===== config.mk =====
export PLATFORM = ihp-sg13g2
export DESIGN_NAME = cc_victim_sel
export DESIGN_NICKNAME = d
export VERILOG_FILES = /design/src/rtl/cc_victim_sel.sv
export SDC_FILE = /design/constraint.sdc
export NUM_CORES = 1
export LEC_CHECK = 0
export BUFFER_PORTS_ARGS = -buffer_cell sg13g2_buf_4
export CAP_MARGIN = 20
export CORE_MARGIN = 24
export CORE_UTILIZATION = 50
export CTS_CLUSTER_DIAMETER = 60
export DETAILED_ROUTE_END_ITERATION = 16
export PLACE_DENSITY = 0.76
export REMOVE_ABC_BUFFERS = 1
export SETUP_SLACK_MARGIN = 0.4
export SLEW_MARGIN = 20
export SYNTH_ARGS = -nofsm -noshare
export SYNTH_HDL_FRONTEND = slang
export SYNTH_SLANG_ARGS = --single-unit

===== constraint.sdc =====
create_clock -name clk -period 1.25 [get_ports clk]
set_input_delay 0.25 -clock clk [delete_from_list [all_inputs] [get_ports clk]]
set_output_delay 0.25 -clock clk [all_outputs]
set_load 0.01 [all_outputs]

===== src/rtl/cc_victim_sel.sv =====
// N-way replacement-victim selector: invalid-way priority, lock mask, and a
// run-time choice of LFSR-random, round-robin or tree-PLRU start point.
module cc_victim_sel #(
    parameter int          NUM_WAYS = 4,
    parameter logic [15:0] SEED     = 16'h0001,
    localparam int         WAY_W    = $clog2(NUM_WAYS)
) (
    input  logic                clk,
    input  logic                rst_n,
    input  logic [1:0]          mode_i,
    input  logic                update_i,
    input  logic [NUM_WAYS-1:0] valid_i,
    input  logic [NUM_WAYS-1:0] lock_i,
    input  logic                touch_i,
    input  logic [WAY_W-1:0]    touch_way_i,
    output logic [WAY_W-1:0]    victim_o,
    output logic                victim_none_o
);

    localparam logic [15:0] LFSR_INIT = (SEED == 16'h0000) ? 16'h0001 : SEED;

    // 1-based heap: node 1 is the root, children of n are 2n and 2n+1.
    typedef logic [NUM_WAYS-1:1] tree_t;

    function automatic tree_t f_touch(input tree_t t, input logic [WAY_W-1:0] way);
        tree_t            r;
        logic [WAY_W-1:0] node;
        logic [WAY_W-1:0] path;
        logic             b;
        r    = t;
        node = WAY_W'(1);
        path = way;
        for (int l = 0; l < WAY_W; l++) begin
            b       = path[WAY_W-1];
            r[node] = ~b;
            node    = WAY_W'({node, b});
            path    = path << 1;
        end
        return r;
    endfunction

    logic [15:0]         r_lfsr;
    logic [WAY_W-1:0]    r_rr_ptr;
    tree_t               r_tree;
    logic [WAY_W-1:0]    r_victim;
    logic                r_none;

    logic [NUM_WAYS-1:0] w_elig;
    logic                w_any_elig;
    logic [WAY_W-1:0]    w_plru_way;
    logic [WAY_W-1:0]    w_start;
    logic [WAY_W-1:0]    w_scan;
    logic [WAY_W-1:0]    w_victim;
    logic [15:0]         w_lfsr_next;
    tree_t               w_tree_touched;

    assign w_elig      = ~lock_i;
    assign w_any_elig  = |w_elig;
    assign w_lfsr_next = {r_lfsr[14:0], r_lfsr[15] ^ r_lfsr[13] ^ r_lfsr[12] ^ r_lfsr[10]};

    always_comb begin
        logic [WAY_W-1:0] node;
        logic             b;
        node       = WAY_W'(1);
        w_plru_way = '0;
        for (int l = 0; l < WAY_W; l++) begin
            b          = r_tree[node];
            w_plru_way = WAY_W'({w_plru_way, b});
            node       = WAY_W'({node, b});
        end
    end

    always_comb begin
        case (mode_i)
            2'd1:    w_start = r_rr_ptr;
            2'd2:    w_start = w_plru_way;
            default: w_start = r_lfsr[WAY_W-1:0];
        endcase
    end

    // Scans run high-to-low so the last hit written is the lowest offset.
    always_comb begin
        logic [WAY_W-1:0] idx;
        w_scan = '0;
        for (int k = NUM_WAYS - 1; k >= 0; k--) begin
            idx = w_start + WAY_W'(k);
            if (w_elig[idx]) w_scan = idx;
        end
        w_victim = w_scan;
        for (int i = NUM_WAYS - 1; i >= 0; i--) begin
            idx = WAY_W'(i);
            if (w_elig[idx] && !valid_i[idx]) w_victim = idx;
        end
    end

    assign w_tree_touched = touch_i ? f_touch(r_tree, touch_way_i) : r_tree;

    always_ff @(posedge clk or negedge rst_n) begin
        if (!rst_n) begin
            r_lfsr   <= LFSR_INIT;
            r_rr_ptr <= '0;
            r_tree   <= '0;
            r_victim <= '0;
            r_none   <= 1'b0;
        end else begin
            r_tree <= w_tree_touched;
            if (update_i) begin
                if (w_any_elig) begin
                    r_victim <= w_victim;
                    r_none   <= 1'b0;
                    r_lfsr   <= w_lfsr_next;
                    r_rr_ptr <= w_victim + WAY_W'(1);
                    // The victim's touch is applied last so it owns shared nodes.
                    r_tree   <= f_touch(w_tree_touched, w_victim);
                end else begin
                    r_none <= 1'b1;
                end
            end
        end
    end

    assign victim_o      = r_victim;
    assign victim_none_o = r_none;

    a_touch_way_range: assert property (@(posedge clk) disable iff (!rst_n)
        touch_i |-> (int'(touch_way_i) < NUM_WAYS));

endmodule

Word level (Yosys, flattened, before mapping)
Index checks and enable logic that the tools add are counted.
{"block": "totals", "output_inout_bits": 3, "wordCells": 69, "input_bits": 16, "ff_bits": 24}
{"block": "classes", "order_cmp": 9, "reduce_logical": 12, "n_eq_ne": 2, "add_sub_neg": 4, "bitwise_logic": 8, "mux": 29}
{"op": "$lt A2 B3 Y1 const B", "n": 7}
{"op": "$mux W2", "n": 8}
{"op": "$mux W1", "n": 9}
{"op": "$mux W3", "n": 3}
{"op": "$bmux W1 S2", "n": 4}
{"op": "$bwmux W3", "n": 2}
{"op": "$logic_and A1 B1 Y1", "n": 6}
{"op": "$add A2 B1 Y2 const B", "n": 2}
{"op": "$add A2 B2 Y2 const B", "n": 2}
{"op": "$ge A2 B1 Y1 const B", "n": 2}
{"op": "$logic_not A1 Y1", "n": 4}
{"op": "$not A1 Y1", "n": 4}
{"op": "$not A4 Y4", "n": 1}
{"op": "$pmux W2 S2", "n": 1}
{"op": "$reduce_or A4 Y1", "n": 1}
{"op": "$xor A1 B1 Y1", "n": 3}
{"op": "$demux W1 S1", "n": 2}
{"op": "$eq A2 B1 Y1 const B", "n": 1}
{"op": "$eq A2 B2 Y1 const B", "n": 1}
{"op": "$reduce_and A2 Y1", "n": 1}

Logic depth before layout (Yosys ltp)
Gate-level depths: netlist of run 1.
{"block": "logic_depth", "ltp_word": 21, "ltp_mapped": 7, "ltp_nobuf": 7}

Least setup slack after synthesis of run 1
OpenSTA, ideal clock, no wires.
{"block": "synth_path", "path_kind": "input port to flip-flop", "from": "in mode_i[1]", "to": "reg r_tree[2]", "slack_ps": 10, "cell_stages": 7, "setup_time_ps": 118, "required_time_ps": 1132, "arrival_ps": 1122, "path_buffers": 0, "path_cell_list": "mux2_1 -> mux2_2 -> o21ai_1 -> nand4_1 -> o21ai_1 -> nor2_1 -> mux2_1"}
{"block": "synth_via", "elab_chain_len": 20, "word_cells_on_any_way": 31, "classes_between": "add/sub: 3; order compare: 2; eq/ne: 2; mux: 22; bitwise: 1; reduce/logical: 1"}
{"element": "start, declared", "line_no": "10", "rtl": "input logic [1:0] mode_i,"}
{"element": "$eq A2 B2 Y1 / $eq A2 B1 Y1 (equally long branches)", "line_no": "74", "rtl": "case (mode_i)"}
{"element": "$pmux W2 S2 (*)", "line_no": "74"}
{"element": "$add A2 B2 Y2", "line_no": "86", "rtl": "idx = w_start + WAY_W'(k);"}
{"element": "$bmux W1 S2", "line_no": "87", "rtl": "if (w_elig[idx]) w_scan = idx;"}
{"element": "$mux W1 (not written as such)", "line_no": "87"}
{"element": "$mux W2 (3 in series)", "line_no": "87"}
{"element": "$mux W2 (*)", "line_no": "87"}
{"element": "$mux W2 (*) (4 in series)", "line_no": "92", "rtl": "if (w_elig[idx] && !valid_i[idx]) w_victim = idx;"}
{"element": "$lt A2 B3 Y1 (not written as such) / $ge A2 B1 Y1 (equally long branches)", "line_no": "35", "rtl": "r[node] = ~b;"}
{"element": "$logic_and A1 B1 Y1 (not written as such)", "line_no": "35"}
{"element": "$mux W1 (not written as such)", "line_no": "35"}
{"element": "$demux W1 S1", "line_no": "35"}
{"element": "$bwmux W3 (*)", "line_no": "35"}
{"element": "$mux W3 (*)", "line_no": "108", "rtl": "if (w_any_elig) begin"}
{"element": "$mux W3 (*)", "line_no": "107", "rtl": "if (update_i) begin"}
{"element": "end signal, assigned", "line_no": "106", "rtl": "r_tree <= w_tree_touched;"}
{"element": "end signal, assigned", "line_no": "114", "rtl": "r_tree <= f_touch(w_tree_touched, w_victim);"}
{"element": "end, declared", "line_no": "44", "rtl": "tree_t r_tree;"}
Mark *: on every way between the ends. The rest lies on a longest branch, timed or not. The select of a mux whose other input is x is not followed.
A chain may end at the register's enable or synchronous reset.

Final worst setup path of run 1
{"block": "layout_path", "from": "reg r_lfsr[1]", "to": "reg r_tree[1]"}
{"block": "layout_via", "elab_chain_len": 19, "word_cells_on_any_way": 29, "classes_between": "add/sub: 3; order compare: 2; mux: 22; bitwise: 1; reduce/logical: 1"}
{"element": "start, declared", "line_no": "42", "rtl": "logic [15:0] r_lfsr;"}
{"element": "start signal, assigned", "line_no": "111", "rtl": "r_lfsr <= w_lfsr_next;"}
{"element": "$pmux W2 S2 (*)", "line_no": "74"}
{"element": "$add A2 B2 Y2", "line_no": "86"}
{"element": "$bmux W1 S2", "line_no": "87"}
{"element": "$mux W1 (not written as such)", "line_no": "87"}
{"element": "$mux W2 (3 in series)", "line_no": "87"}
{"element": "$mux W2 (*)", "line_no": "87"}
{"element": "$mux W2 (*) (4 in series)", "line_no": "92"}
{"element": "$lt A2 B3 Y1 (not written as such) / $ge A2 B1 Y1 (equally long branches)", "line_no": "35"}
{"element": "$logic_and A1 B1 Y1 (not written as such)", "line_no": "35"}
{"element": "$mux W1 (not written as such)", "line_no": "35"}
{"element": "$demux W1 S1", "line_no": "35"}
{"element": "$bwmux W3 (*)", "line_no": "35"}
{"element": "$mux W3 (*)", "line_no": "108"}
{"element": "$mux W3 (*)", "line_no": "107"}
Marked as above.

==> results.md, run 1 <==
* Routability congestion estimate at about 0.48
* Setup crit end kind: flip-flop
* # placed instances at 150
* Seq. cell area at 1180 um2
* Tap cell count at 0
* Crit. Startpoint: r_lfsr[1]
* Die Wd at roughly 110 um
* Die area at roughly 13,000 um2
* Flip-flop and latch count after synthesis at 24
* Area of the multi-input gates at approximately 1000 um2
* Failing checks: setup timing
* Placeable Area at about 4300 um2
* Crit Path Max Fanout at 6
* Top-area cell type share of the netlist area at 52.8%
* Mapped Cells at 118
* DRT antenna net count at 0
* Final setup margin at -0.0543 ns
* Min-delay worst type: input pin to async pin
* Max-fanout violation count at 0
* Setup Slack @ Placement at -0.219 ns
* Worst slew pin tran at 0.224 ns
* Wire length per cell at about 24 um
* CTS buffer count at 5
* Final slew viol count at 0
* Slew headroom at around nine tenths
* Ys flop type: dfrbpq_1
* Die Span Y at about 110 um
* Total negative setup slack at -0.129 ns
* Crit path time final at roughly 1.3 ns
* Largest net degree at the start of global routing at 9
* # IOs at 19
* Crit path arrival time at 1.39 ns
* First-pass GRT wire length at 6.04 mm
* 1st-iter DRT viols at 42
* Cell mode on critical path: mux2_1
* Initial Util at 52.0%
* RSZ-0062 raised after global routing: true
* Initial antenna violation count at 0
* Clock transition at the registers of the reported paths at approximately 0.070 ns
* CP Launch Type: flip-flop
* R2R Path Start: r_lfsr[1]
* DR pass1 iterations at 4
* Placed cell areas at 2610 um2
* Final setup viols at 4
* CTS tree: built
* Final wirelength at between 3 and 4 mm
* Period utilization at 104%
* WP data required at 1.34 ns
* Post-DP HPWL at slightly below 3 mm
* GR Util All Layers at between 4 and 5%
* Filler instances at roughly 220
* Synth warnings at 1
* Pwr dens at between 800 and 900 nW/um2
* Top delay family on crit path: multiplexers
* Status: finished, violations left
* Max Fclk at around 770 MHz
* Leading area contributor after synthesis: dfrbpq_1
* Diode count at 0
* Latest clock arrival within the worst-skew pair at around 0.20 ns
* Worst vdd rail ir drop at between 7 and 8 mV
* Max cap viols at 0
* Critical Path Max Stage Delay at around 0.21 ns
* Max Clock Skew at between 0.004 and 0.005 ns
* Kind of critical path: flip-flop to flip-flop
* Total congestion overflow at 0
* Vias in the first global route at a little under 1,000
* Synth-to-layout area growth at 23.7%
* Share of layout cells above drive strength 1 at 23.3%
* Worst path bufs/invs at 2
* Routed vias at 954
* Clock tree buffer depth at 2
* Final Cell Area at 2760 um2
* Synth area leaders: dfrbpq_1 (53%), mux2_1 (16%), nand2_1 (4.2%)
* Syn Area/Cell at around 19 um2
* Fin cells at approximately 160
* Final layout net count at between 150 and 200
* Cts hold-fix bufs at 0
* Synth Cell Area at ~2200 um2
* Slowest cell on crit path: dfrbpq_2
* Hold Fails Final Rpt at 0
* DRC viols at 0
* Synth unique cells at 25
* Clk sinks at 24
* Crit-path cells: mux2_1 -> mux2_2 -> buf_1 -> nor2b_1 -> mux2_1 -> o21ai_1 -> buf_2 -> nand2b_1 -> mux2_1
* Leak Pwr at approximately 110 nW
* Row cnt at 17
* Final core utilization at approximately 64%
* Max H-tree Level at 2
* Avg Vias per Cell at approximately 6
* Port buffer count at 18
* Register area share after synthesis at a little over half
* CTS root buf: buf_2
==> cells in the mapped netlist, drive strengths merged (2+ instances only) <==
| cell | n |
|---|---|
| buf | 3 |
| a21oi | 2 |
| a21o | 2 |
| or2 | 2 |
| mux2 | 21 |
| nor3 | 2 |
| xnor2 | 4 |
| o21ai | 10 |
| nor2b | 4 |
| nor2 | 5 |
| inv | 6 |
| dfrbpq | 24 |
| nand2 | 13 |
| a221oi | 2 |
| nand3b | 2 |
| a22oi | 2 |
| nand2b | 7 |
==> metal layers <==
metal,wire length [um],GRT usage [%],part of all wire (%)
Metal5,0,0,0
Metal4,71,0,1.8
Metal3,1540,6.30,40
Metal2,2260,11.5,58
==> worst reg2reg max path: stages (launching register included) <==
cell and delay (ns):
dfrbpq_2 0.21, mux2_1 0.12, mux2_2 0.17, buf_1 0.10, nor2b_1 0.08, mux2_1 0.11, o21ai_1 0.09, buf_2 0.11
nand2b_1 0.07, mux2_1 0.14
==> area by class of cell <==
| type | instances | share of cell area, % |
|---|---|---|
| flip-flops and latches | 24 | 42.9 |
| multi-input cells | 85 | 36.8 |
| repair buffers | 39 | 17.5 |
| clock buffers | 5 | 1.65 |
| inverters | 6 | 1.18 |
==> registers in the layout (all words and copies together), names as in the netlist <==
signal and count:
victim_none_o 1, r_rr_ptr 2, victim_o 2, r_tree 3, r_lfsr 16
==> where the power goes <==
part	internal [mW]	switching [mW]
registers	1.44	0.114
logic	0.339	0.216
clock network	0.0801	0.149
==> placed cells by master (no fill, tap or decap), drive strengths merged <==
cell	Yosys	layout
and3	1	1
a21o	2	2
and2	1	1
or2	2	2
nand2	13	13
xnor2	4	4
or3	1	1
dfrbpq	24	24
a21oi	2	2
a22oi	2	2
buf	3	44
nand3b	2	2
nor3	2	2
nand3	1	1
a221oi	2	2
nand4	1	1
nor4	1	1
inv	6	6
xor2	1	1
nand2b	7	7
nor2b	4	4
nor2	5	5
mux2	21	21
o21ai	10	10
==> path summary, 6_finish.rpt <==
kind,end,slack (ns),depth (start not counted)
min,r_rr_ptr[1],0.25,1
max in group asynchronous,r_lfsr[7],0.70,2
min reg2reg,r_rr_ptr[0],0.31,2
max,r_tree[1],-0.05,9
min in group clk,victim_none_o,0.25,3
max reg2reg,r_tree[1],-0.05,9
==> logic make-up after synthesis <==
| logic type | synth area share, % |
|---|---|
| AOI/OAI and AO/OA | 8.30 |
| xor gates and xnor gates | 3.26 |
| buffers and inverters | 2.44 |
| DFF | 52.8 |
| muxes | 17.2 |
| and+or+nand+nor | 16.0 |
==> what timing repair did <==
item                       CTS  global route
cloned                       0             0
pin swaps                    7             3
gates resized for setup     13             1
setup buffers                1             3
setup endpoints to repair   22            12
==> through the flow <==
| step | hold WS (ns) | power, mW |
|---|---|---|
| finish | 0.247 | 2.34 |
| global route | 0.232 | 2.45 |
| CTS | 0.242 | 2.34 |
| detailed placement | 0.294 | 2.09 |
| global placement | 0.286 | 2.06 |
| floorplan | 0.262 | 1.90 |
No activity file was read; power rests on OpenSTA's default activity.
==> run 2, diff against run 1 <==
--- a/config.mk
+++ b/config.mk
@@ -7,7 +7,6 @@
 export LEC_CHECK = 0
 export BUFFER_PORTS_ARGS = -buffer_cell sg13g2_buf_4
 export CAP_MARGIN = 20
-export CORE_MARGIN = 24
 export CORE_UTILIZATION = 50
 export CTS_CLUSTER_DIAMETER = 60
 export DETAILED_ROUTE_END_ITERATION = 16
==> run 2 against run 1 <==
Effect of this change:
- the run still ends with setup timing unresolved
- fmax down 0.61%
- critical path type unchanged
- largest cell class unchanged
- routed wire length up 4.0%
- sequential power about the same
==> results.md, run 2 (synthesized netlist as in run 1, its figures left out) <==
* Status: finished, violations left
* Failing checks: setup timing
* Pwr dens at 814 nW/um2 (-4.2%)
* CP Launch Type: flip-flop
* Initial Util at 52.3% (+0.38 points)
* Leak Pwr at 106 nW (-7.8%)
* 1st-iter DRT viols at 61 (+45%)
* Initial antenna violation count at 0 (unchanged)
* Wire length per cell at 24.1 um (-1.0%)
* Slowest cell on crit path: or3_1
* Cell mode on critical path: mux2_1
* Final slew viol count at 0 (unchanged)
* CTS root buf: buf_2
* Total congestion overflow at 0 (unchanged)
* Commonest non-fill, non-tap cell in the layout: dfrbpq_1
* CTS tree: built
* Share of layout cells above drive strength 1 at 26.9% (+3.7 points)
* Setup crit end kind: flip-flop
* Reg2Reg Setup Slack at -0.06 ns (about the same)
* Crit Path Max Fanout at 6 (unchanged)
* Max-fanout violation count at 0 (unchanged)
* Final wirelength at 4.02 mm (+4.0%)
* Latest clock arrival within the worst-skew pair at 0.20 ns (about the same)
* Row cnt at 17 (unchanged)
* Max Fclk at 762 MHz (-0.61%)
* Worst R2R End: r_tree[1]
* Worst vdd rail ir drop at 18.0 mV (+130%)
* First-pass GRT wire length at 6.47 mm (+7.2%)
* Clock tree buffer depth at 2 (unchanged)
* WP data required at 1.34 ns (about the same)
* Crit. Startpoint: r_lfsr[1]
* Routability congestion estimate at 0.500 (+4.7%)
* Min-delay worst type: input pin to async pin
* Synth-to-layout area growth at 31.2%
* Max Clock Skew at 0.00474 ns (+0.000384 ns)
* Critical Path Max Stage Delay at 0.22 ns (about the same)
* Max reg flops at 16 (unchanged)
* Clock transition at the registers of the reported paths at 0.07 ns (about the same)
* Slew headroom at 92.2% (+1.1 points)
* GR Util All Layers at 5.49% (+1.2 points)
* Final setup viols at 4 (unchanged)
* Die Wd at 102 um (-11%)
* CTS buffer count at 5 (unchanged)
* Routed vias at 1,017 (+6.6%)
* Most frequent cells in the layout: dfrbpq_1 (22), mux2_1 (20), buf_1 (18), buf_4 (16), buf_2 (11)
* DRT antenna net count at 0 (unchanged)
* DRC viols at 0 (unchanged)
* Hold Fails Final Rpt at 0 (unchanged)
* Period utilization at 105% (+0.64 points)
* Final layout net count at 185 (+4.5%)
* Avg Vias per Cell at 6.09 (+1.5%)
* Largest net degree at the start of global routing at 9 (unchanged)
* Post-DP HPWL at 2.80 mm (-5.1%)
* Crit path time final at 1.31 ns (+0.00801 ns)
* Max H-tree Level at 2 (unchanged)
* # IOs at 19 (unchanged)
* RSZ-0062 raised after global routing: true
* Tap cell count at 0 (unchanged)
* Crit-path cells: mux2_1 -> mux2_2 -> buf_1 -> a22oi_1 -> a221oi_1 -> or3_1 -> buf_2 -> mux2_1
* Clk sinks at 24 (unchanged)
* Largest register by flop count: r_lfsr
* Diode count at 0 (unchanged)
* R2R Path Start: r_lfsr[1]
* Die Span Y at 102 um (-11%)
* Vias in the first global route at 1,082 (+11%)
* Setup Slack @ Placement at -0.173 ns (+0.0464 ns)
* Placeable Area at 4260 um2 (-0.72%)
* Worst slew pin tran at 0.197 ns (-0.0275 ns)
* CP endpoint: r_tree[1]
* Max cap viols at 0 (unchanged)
* Largest regs: r_lfsr (16), r_tree (3)
* Crit path arrival time at 1.40 ns (about the same)
* DR pass1 iterations at 4 (unchanged)
* Die area at 10,400 um2 (-21%)
* Port buffer count at 18 (unchanged)
* FF-to-FF path depth at 8 (-1)
* Final setup margin at -0.0624 ns (-0.00801 ns)
* Kind of critical path: flip-flop to flip-flop
* Cts hold-fix bufs at 0 (unchanged)
* Total negative setup slack at -0.190 ns (-0.0614 ns)
[run 2: cell count changes in the layout (fill, tap and decap cells not counted), sizes merged]
| cell | previous run | this run |
|---|---|---|
| buf | 44 | 52 |
[run 2: layer usage]
layer | GRT usage (%) | vias up | routed length [um]
Metal1 | - | 528 | -
Metal2 | 14.8 | 475 | 2390
Metal4 | 0 | 0 | 60
Metal3 | 8.08 | 14 | 1570
Metal5 | 0 | - | 0
[run 2: stage by stage]
| step | std cells | hold WS (ns) | util [%] | cell area, um2 | power [mW] |
|---|---|---|---|---|---|
| global route | 167 | 0.227 | 68.7 | 2920 | 2.49 |
| finish | 167 | 0.246 | 68.7 | 2920 | 2.38 |
| floorplan | 115 | 0.262 | - | 2210 | 1.90 |
| detailed placement | 153 | 0.289 | 62.0 | 2640 | 2.09 |
| CTS | 164 | 0.243 | 65.8 | 2800 | 2.34 |
| global placement | 153 | 0.283 | 62.0 | 2640 | 2.07 |
[run 2: final cells by class]
type,instances,area [um2]
sequential,24,1180
multi-input combinational,85,1040
clock buffer,5,45.4
inverter,6,32.7
fill,206,1330
timing repair buffer,47,626
[run 2: power by group]
group | switching [mW] | internal [mW]
Clock | 0.148 | 0.0801
Sequential | 0.115 | 1.44
Combinational | 0.231 | 0.365
[run 2: worst min path at each step]
stage                     start  slack [ns]           to  depth (start not counted)
floorplan           r_rr_ptr[1]        0.26  r_rr_ptr[1]                          2
global placement    r_rr_ptr[1]        0.28  r_rr_ptr[1]                          2
detailed placement  r_rr_ptr[0]        0.29  r_rr_ptr[0]                          2
CTS                       rst_n        0.24  r_rr_ptr[1]                          1
global route              rst_n        0.23  victim_o[0]                          1
finish                    rst_n        0.25  r_rr_ptr[1]                          1
[run 2: worst max-delay path: cells and delay by family, from the launching register on]
family	cells	cell delay (ns)
AOI/OAI and AO/OA	2	0.17
buffers and inverters	2	0.20
DFF	1	0.21
muxes	3	0.39
and+or+nand+nor	1	0.22
[run 2: repair_timing]
item | CTS | global route
cloned | 0 | 0
pin swaps | 6 | 6
resized for setup | 12 | 13
setup endpoints to repair | 22 | 21
setup buffers | 6 | 3
